`config.mk`:
```
export PLATFORM = ihp-sg13g2
export DESIGN_NAME = arbitro_mux4b
export DESIGN_NICKNAME = d
export VERILOG_FILES = /design/src/rtl/arbitro_mux4b.sv
export SDC_FILE = /design/constraint.sdc
export NUM_CORES = 1
export LEC_CHECK = 0
export BUFFER_PORTS_ARGS = -buffer_cell sg13g2_buf_4
export CAP_MARGIN = 20
export CORE_AREA = 18 18 81 84
export CTS_CLUSTER_DIAMETER = 50
export DETAILED_ROUTE_END_ITERATION = 12
export DIE_AREA = 0 0 99 102
export GPL_TIMING_DRIVEN = 1
export PLACE_DENSITY_LB_ADDON = 0.3
export REMOVE_ABC_BUFFERS = 1
export SYNTH_ARGS = -nofsm -noshare
export SYNTH_HDL_FRONTEND = slang
export SYNTH_SLANG_ARGS = --single-unit
```
`constraint.sdc`:
```
create_clock -name clk -period 0.9 [get_ports clk]
set_input_delay 0.18 -clock clk [delete_from_list [all_inputs] [get_ports clk]]
set_output_delay 0.18 -clock clk [all_outputs]
set_load 0.02 [all_outputs]
```
`src/rtl/arbitro_mux4b.sv`:
```
// Purpose : two-requester 4-bit arbiter; winner's word goes through one shared
//           2:1 mux into a registered output slot (S/Valid).
// Latency : Req seen in a free-slot cycle -> Ack same cycle -> S/Valid next edge.
// Backpr. : slot is free when empty or being drained (Ready=1); otherwise no Ack.
// Ports   : clk/rst (async active-high); ReqA/DataA, ReqB/DataB requesters;
//           AckA/AckB combinational grants; Sel mux select; S/Valid/Ready output slot.
module arbitro_mux4b #(
    parameter bit PRIO_INICIAL = 1'b0
) (
    input  logic       clk,
    input  logic       rst,
    input  logic       ReqA,
    input  logic [3:0] DataA,
    input  logic       ReqB,
    input  logic [3:0] DataB,
    output logic       AckA,
    output logic       AckB,
    output logic       Sel,
    output logic [3:0] S,
    output logic       Valid,
    input  logic       Ready
);

    typedef enum logic {
        OCIOSO  = 1'b0,
        ENTREGA = 1'b1
    } estado_t;

    estado_t    estado_q, estado_d;
    logic [3:0] s_q, s_d;
    logic       sel_q, sel_d;
    logic       ultimo_q, ultimo_d;   // source served by the most recent capture

    logic       libre;
    logic       captura;
    logic       grant;
    logic [3:0] mux_dat;

    always_comb begin
        libre    = (estado_q == OCIOSO) || Ready;
        // Reset gates the capture so no Ack can escape while rst is high.
        captura  = !rst && libre && (ReqA || ReqB);

        // Conflict: rotate away from the last served source. Otherwise the
        // lone requester wins (ReqB alone -> 1, ReqA alone -> 0).
        if (ReqA && ReqB) begin
            grant = ~ultimo_q;
        end else begin
            grant = ReqB;
        end

        // Sel follows the grant only on a capture and otherwise holds.
        sel_d    = captura ? grant : sel_q;
        mux_dat  = sel_d ? DataB : DataA;

        s_d      = s_q;
        estado_d = estado_q;
        ultimo_d = ultimo_q;
        if (captura) begin
            s_d      = mux_dat;
            estado_d = ENTREGA;
            ultimo_d = grant;
        end else if (estado_q == ENTREGA && Ready) begin
            estado_d = OCIOSO;
        end
    end

    always_ff @(posedge clk or posedge rst) begin
        if (rst) begin
            estado_q <= OCIOSO;
            s_q      <= 4'b0000;
            sel_q    <= PRIO_INICIAL;
            ultimo_q <= ~PRIO_INICIAL;
        end else begin
            estado_q <= estado_d;
            s_q      <= s_d;
            sel_q    <= sel_d;
            ultimo_q <= ultimo_d;
        end
    end

    assign AckA  = captura && !grant;
    assign AckB  = captura && grant;
    assign Sel   = sel_d;
    assign S     = s_q;
    assign Valid = (estado_q == ENTREGA);

endmodule

```
==> results of run 1 <==
-- kinds of logic after synthesis --
logic type / synth area share (%)
AO/OA/AOI/OAI: 2.86
buffers and inverters: 7.43
flip-flops: 54.0
multiplexers: 28.9
AND/OR/NAND/NOR: 6.86
-- path summary, 6_finish.rpt --
| kind | cells after the start | endpoint | startpoint | slack [ns] |
|---|---|---|---|---|
| min reg2reg | 2 | Valid$_DFFE_PP0P_ | Valid$_DFFE_PP0P_ | 0.31 |
| max | 5 | Sel | ultimo_q$_DFFE_PP1P_ | -0.08 |
| max in group asynchronous | 3 | S[3]$_DFFE_PP0P_ | rst | 0.40 |
| min in group asynchronous | 3 | ultimo_q$_DFFE_PP1P_ | rst | 0.48 |
| max reg2reg | 4 | S[2]$_DFFE_PP0P_ | ultimo_q$_DFFE_PP1P_ | 0.03 |
| min | 3 | Valid$_DFFE_PP0P_ | Ready | 0.24 |
-- registers in the layout, indices dropped and copies added, names as in the netlist --
name	cells
S	4
Valid	1
sel_q	1
ultimo_q	1
-- worst register-to-register path, stage by stage (launching register included) --
cell and delay [ns]:
dfrbpq_2 0.19, o21ai_1 0.11, buf_1 0.16, mux2_1 0.19, mux2_1 0.11
-- cell type report --
type                    count  area (um2)  share of cell area, %
clock inverters             1        5.44                  0.520
clock buffers               3        27.2                   2.60
repair buffers             30         401                   38.3
flip-flops and latches      7         345                   32.9
multi-input cells          17         249                   23.7
inverters                   3        20.0                   1.91
-- timing repair --
| item | CTS | global route |
|---|---|---|
| cloned | 0 | 0 |
| pin swaps | 1 | 1 |
| setup buffers | 3 | 0 |
| resized for setup | 5 | 4 |
| setup endpoints to repair | 3 | 8 |
-- routing by layer --
layer	up-vias	GRT usage, %
Metal1	164	-
Metal2	118	5.17
Metal3	0	3.46
Metal4	0	0
Metal5	-	0
-- power by group through the flow --
stage / registers, uW / clock network (uW) / logic (uW)
6_report: 517 / 136 / 247
5_1_grt: 523 / 154 / 267
4_1_cts: 516 / 142 / 248
3_5_place_dp: 519 / 0 / 235
3_3_place_gp: 521 / 0 / 233
2_1_floorplan: 539 / 0 / 85.8
-- stage by stage --
stage | instance area (um2) | instances | worst slack (ns) | total power, uW | utilization, %
finish | 1050 | 61 | -0.0768 | 900 | 26.1
global placement | 956 | 55 | -0.0859 | 754 | 23.8
detailed placement | 956 | 55 | -0.106 | 754 | 23.8
CTS | 1040 | 62 | -0.0850 | 906 | 25.8
floorplan | 606 | 27 | -0.208 | 625 | -
global route | 1050 | 61 | -0.173 | 944 | 26.1
-- layout by cell type (no fill, tap or decap) --
cell,instances
buf_1,7
o21ai_1,2
dfrbpq_1,6
dfrbpq_2,1
mux2_2,1
nand2_1,1
buf_8,3
nor2b_2,1
buf_2,5
inv_1,2
and2_1,2
buf_4,18
nand2b_1,1
mux2_1,9
inv_2,2
==> results.cfg, run 1 <==
[logic_synthesis]
syn_avg_cell_area_um2 = 21.9
synth_area_um2 = 635
yosysMostFrequentCell = mux2_1
synth.top_cell.area_share_pct = 54.0
ys_warn_count = 1
syn_inst = 29
ys_dominant_reg_cell = dfrbpq_1
synth_area_leaders = dfrbpq_1 (54%), mux2_1 (26%), buf_4 (4.6%)
ys_ff_latch = 7
netlist_top_cells_count = mux2_1 (9), dfrbpq_1 (7)
ys_seq_area_share_pct = 54.0
yosys.area.top_type = dfrbpq_1
synthDistinctLibCells = 11

[sta]
relSlewSlack_pct = 92.3
fin_crit_sh_pct = 109
rsz0062_at_grt = true
setup_tns_ns = -0.144
min_period_ns = 0.977
drv_fanout = 0
worst_pin_slew_ns = 0.194
skew_ns = 0.000280
whs_ns = 0.244
hold_violations = 0
fmax_mhz = 1020
setup_viol = 3
maxSlewViolCount = 0
layout_setup_ws_ns = -0.0768

[worst_setup_path]
path_delay_family = buffers and inverters
path_cells = o21ai_1 > buf_2 > inv_2 > mux2_1 > buf_4
required_ns = 0.72
crit_path_end_kind = primary output
crit_type = reg -> out
start_kind = register
crit_path_max_fanout = 3
worst-path-buf-inv = 3
critical_path_arrival_ns = 0.80
cpMaxStageDelayCell = dfrbpq_2
max_stage_delay_ns = 0.19

[floorplanning]
core_area_um2 = 4010
initial_core_util_pct = 15.8
rows = 17
dieArea_um2 = 10100
die_h_um = 102
taps = 0
die_w_um = 99
ios = 21

[clock_network]
clock_latency_ns = 0.14
clock_sinks = 7
root_buffer = buf_2
htree_levels = 1
postCtsHoldBufs = 0
clk_path_buf_depth = 2
cts_tree = done
numCtsBuffers = 3
path_clk_slew_ns = 0.04

[drt]
metal2Wirelength_um = 720
first_pass_iters = 2
vias = 282
wl_metal4_um = 0
wl_metal3_um = 630
drtAntennaViolNets = 0
routed_via_density = 4.62
wl_per_cell_um = 22.1
top_layer = Metal3
drtIter0Drc = 9
drc_errors = 0
wl_um = 1350

[placed_design]
gp_congestion = 0.472
hpwlAfterDp_um = 1180
portBuffers = 20

[power]
power_density_nw_per_um2 = 860
p_leak_uw = 0.192
power_frac_seq_pct = 57.5
p_int_uw = 721
p_comb_share_pct = 27.5
switching_share_pct = 19.8
switchingPower_uw = 179
pwr-share-clk_pct = 15.1
ir_worst_vdd_uv = 4510

[finish]
areaGrowthSynthToFinish_pct = 64.9
final_layout_size_suffix_gt1_share_pct = 50.8
fill_cells = 286
nNetsFinal = 75
n_antenna_cell = 0

[global_routing]
grt_max_degree = 8
grt_overflow = 0
grt_pass1_vias = 348
track_usage_pct = 2.12
grt_pass1_wl_um = 2170
antenna_found_initial = 0

[job]
cap_violations = 0

[min_path]
hp-class = in -> reg

[outcome]
status = complete, but fails checks
violations = negative setup slack
Note: power is estimated with default switching activity, not from simulation.
==> run 2: changes to the inputs <==
==> constraint.sdc (replaced) <==
create_clock -name clk -period 0.9 [get_ports clk]
set_input_delay 0.09 -clock clk [delete_from_list [all_inputs] [get_ports clk]]
set_output_delay 0.09 -clock clk [all_outputs]
set_load 0.02 [all_outputs]
==> run 2 against run 1 <==
Against the previous run:
- the flow now finishes without violations
- clock power about the same
- non-clock buffer count increased by 4
- routed wire length grew 7.3%
- final cell count grew 6.6%
- via count is 2.1% higher
- sequential share of layout area shrank 0.89 points
- setup slack improved by 0.090 ns
- global-route usage rose by 0.13 points
- count of clock-buffer cells in the layout is the same
- power grew 1.4%
- critical path type unchanged
==> results.cfg, run 2 (synthesis results as in run 1) <==
[floorplanning]
ios = 21
initial_core_util_pct = 15.8
die_w_um = 99
core_area_um2 = 4010
dieArea_um2 = 10100
die_h_um = 102
taps = 0
rows = 17

[finish]
layout_commonest_cell = buf_4
final_cell_mix = buf_4 (18), buf_1 (10), mux2_1 (9)
areaGrowthSynthToFinish_pct = 69.4
n_antenna_cell = 0
stdcell_count = 65
nNetsFinal = 79
final_layout_size_suffix_gt1_share_pct = 47.7
largest_reg_flops = 4
fin_util_pct = 26.8

[sta]
drv_fanout = 0
worst_pin_slew_ns = 0.197
setup_viol = 0
maxSlewViolCount = 0
skew_ns = 0.00202
fmax_mhz = 1130
fin_crit_sh_pct = 98.6
whs_ns = 0.156
min_period_ns = 0.887
rsz0062_at_grt = true
relSlewSlack_pct = 92.1
hold_violations = 0

[clock_network]
htree_levels = 1
root_buffer = buf_2
numCtsBuffers = 3
clock_latency_ns = 0.15
clk_path_buf_depth = 2
cts_tree = done
clock_sinks = 7
path_clk_slew_ns = 0.04
postCtsHoldBufs = 0

[drt]
first_pass_iters = 2
wl_per_cell_um = 22.3
drtAntennaViolNets = 0
vias = 288
wl_um = 1450
routed_via_density = 4.43
drc_errors = 0
drtIter0Drc = 23

[placed_design]
gp_congestion = 0.485
place_inst = 55
portBuffers = 20
hpwlAfterDp_um = 1250

[power]
ir_worst_vdd_uv = 4770
power_density_nw_per_um2 = 848
p_leak_uw = 0.190

[global_routing]
antenna_found_initial = 0
track_usage_pct = 2.24
grt_pass1_wl_um = 2210
grt_overflow = 0
grt_pass1_vias = 343
grt_max_degree = 8

[job]
cap_violations = 0

[worst_setup_path]
crit_path_end_kind = primary output
crit_type = reg -> out
crit_path_max_fanout = 3
start_kind = register
required_ns = 0.81
critical_path_arrival_ns = 0.80

[min_path]
hp-class = in -> reg

[outcome]
status = finished clean
==> run 2: cell types whose count changed in the layout (fill, tap and decap cells not counted), sizes merged <==
cell	change
buf	+4
==> run 2: final timing paths <==
kind                                      start                end  slack (ns)  cells past startpoint
min                                       Ready  Valid$_DFFE_PP0P_        0.16                      3
max reg2reg                ultimo_q$_DFFE_PP1P_   S[3]$_DFFE_PP0P_        0.04                      5
min reg2reg                   Valid$_DFFE_PP0P_  Valid$_DFFE_PP0P_        0.31                      2
max                        ultimo_q$_DFFE_PP1P_               AckA        0.01                      5
max in group asynchronous                   rst   S[3]$_DFFE_PP0P_        0.50                      3
min in group asynchronous                   rst  Valid$_DFFE_PP0P_        0.37                      3
==> run 2: where the power goes <==
part           total, uW  internal [uW]  switching [uW]
combinational        260            165            94.4
clock                137           69.0            68.1
sequential           516            497            19.1
==> run 2: area by class of cell <==
type / instances / area (um2)
multi-input cells: 17 / 249
fillers: 283 / 2930
clock inverters: 1 / 5.44
repair buffers: 34 / 432
flip-flops and latches: 7 / 345
clock buffers: 3 / 27.2
inverters: 3 / 18.1
==> run 2: per-layer routing <==
metal   track usage (%)  wire [um]  vias to the layer above  part of all wire, %
Metal1                -          -                      173                    -
Metal2             5.41        784                      113                   54
Metal3             3.72        649                        2                   45
Metal4                0         13                        0                 0.90
Metal5                0          0                        -                    0
==> run 2: per-stage QoR <==
stage           TNS [ns]  power (uW)  setup WS (ns)  cell area, um2
3_5_place_dp           0         757         0.0539             958
2_1_floorplan     -0.135         625        -0.0796             606
5_1_grt           -0.407         965         -0.101            1080
3_3_place_gp           0         755         0.0642             958
6_report               0         913         0.0128            1080
4_1_cts        -0.000211         913      -0.000211            1040
==> run 2: critical path, cell delays in order, from the launching register on <==
cell      delay, ns
dfrbpq_2       0.19
o21ai_1        0.11
buf_2          0.11
buf_1          0.07
and2_1         0.10
buf_8          0.08
==> run 2: repair_timing <==
item                       CTS  global route
setup buffers                4             3
pin swaps                    1             2
gates resized for setup      4             5
setup endpoints to repair    3             7
==> run 3: changes to the inputs <==
Settings changed: SETUP_SLACK_MARGIN set to 0.2.
==> run 3 against run 2 <==
Against the previous run:
- combinational power up 3%
- non-clock buffer count up 1
- sequential share of layout area down 0.79 points
- clock skew about the same
- first-iteration DRC count down 30%
- sequential cell count unchanged
- routed wire length up 1.1%
- sequential power about the same
- critical path depth unchanged
- register-to-register slack about the same
- global-route usage about the same
- die area unchanged
- critical path type unchanged
==> results.cfg, run 3 (synthesis results as in run 1) <==
[outcome]
status = finished clean

[clock_network]
clock_sinks = 7
clk_path_buf_depth = 2
clock_latency_ns = 0.15
htree_levels = 1
path_clk_slew_ns = 0.04
numCtsBuffers = 3
postCtsHoldBufs = 0
cts_tree = done
root_buffer = buf_2

[global_routing]
grt_pass1_wl_um = 2220
track_usage_pct = 2.25
grt_pass1_vias = 346
antenna_found_initial = 0
grt_max_degree = 8
grt_overflow = 0

[drt]
drc_errors = 0
wl_per_cell_um = 22.2
wl_um = 1460
drtAntennaViolNets = 0
first_pass_iters = 2
routed_via_density = 4.47
vias = 295
drtIter0Drc = 16

[sta]
rsz0062_at_grt = true
worst_pin_slew_ns = 0.196
fin_crit_sh_pct = 99.8
relSlewSlack_pct = 92.2
fmax_mhz = 1110
skew_ns = 0.00242
setup_viol = 0
maxSlewViolCount = 0
drv_fanout = 0
min_period_ns = 0.898
hold_violations = 0

[finish]
layout_commonest_cell = buf_4
design_area_um2 = 1100
largest_reg_flops = 4
seqCellArea_um2 = 345
nNetsFinal = 80
n_antenna_cell = 0
final_layout_size_suffix_gt1_share_pct = 51.5
final_cell_mix = buf_4 (18), buf_1 (10), mux2_1 (9)
fill_cells = 283
areaGrowthSynthToFinish_pct = 73.7
fin_util_pct = 27.5
multi_input_area_um2 = 250

[worst_setup_path]
cpMaxStageDelayCell = dfrbpq_2
crit_path_end_kind = primary output
crit_path_max_fanout = 3
required_ns = 0.81
max_stage_delay_ns = 0.19
critical_path_arrival_ns = 0.81
start_kind = register
crit_type = reg -> out
path_cells = o21ai_1 > buf_2 > buf_1 > and2_1 > buf_8

[floorplanning]
die_h_um = 102
die_w_um = 99
initial_core_util_pct = 15.8
rows = 17
core_area_um2 = 4010
taps = 0
ios = 21
dieArea_um2 = 10100

[power]
ir_worst_vdd_uv = 4760
p_leak_uw = 0.189
power_density_nw_per_um2 = 834

[placed_design]
hpwlAfterDp_um = 1250
placed_area_um2 = 958
gp_congestion = 0.485
portBuffers = 20

[job]
cap_violations = 0

[min_path]
hp-class = in -> reg
## run 3: path summary, 6_finish.rpt
path                       slack (ns)  cells past startpoint            startpoint                end
max in group asynchronous        0.50                      3                   rst   S[3]$_DFFE_PP0P_
hold / removal                   0.22                      4                 Ready  Valid$_DFFE_PP0P_
hold reg to reg                  0.33                      1      S[1]$_DFFE_PP0P_   S[1]$_DFFE_PP0P_
setup / recovery                0.002                      5  ultimo_q$_DFFE_PP1P_               AckA
min in group asynchronous        0.37                      3                   rst  Valid$_DFFE_PP0P_
setup reg to reg                 0.03                      5  ultimo_q$_DFFE_PP1P_   S[0]$_DFFE_PP0P_
## run 3: cell type report
cell class | instances | share of cell area, %
clock buffer | 3 | 2.47
clock inverter | 1 | 0.493
inverter | 3 | 1.81
multi-input combinational | 17 | 22.7
sequential | 7 | 31.2
timing repair buffer | 35 | 41.3
## run 3: where the power goes
group	total (uW)	internal, uW	switching [uW]
combinational	268	172	96.3
clock	137	69.0	67.6
sequential	516	497	19.0
## run 3: timing repair
item                       in CTS  in global routing
setup buffers                   5                  2
setup endpoints to repair       9                  9
hold endpoints to repair        0                  0
pin swaps                       1                  3
resized for setup               4                  8
## run 3: per-layer routing
layer	track usage, %	vias up	wire length [um]
Metal1	-	175	-
Metal2	5.45	116	785
Metal3	3.72	4	658
Metal4	0	0	21
Metal5	0	-	0
## run 3: critical path, delay by kind of cell (launching register included)
| kind | cells | cell delay [ns] |
|---|---|---|
| flip-flops | 1 | 0.19 |
| buffers and inverters | 3 | 0.26 |
| AND/OR/NAND/NOR | 1 | 0.10 |
| AO/OA/AOI/OAI | 1 | 0.11 |
## run 3: metrics by stage
step	TNS [ns]	worst slack [ns]	total power [uW]	hold WS (ns)	instances
after floorplan	-0.135	-0.0796	625	0.223	27
after global placement	0	0.0642	755	0.290	55
after detailed placement	0	0.0539	757	0.304	55
after CTS	0	0.00286	914	0.214	64
after global routing	-0.397	-0.0892	974	0.225	66
final	0	0.00183	921	0.218	66
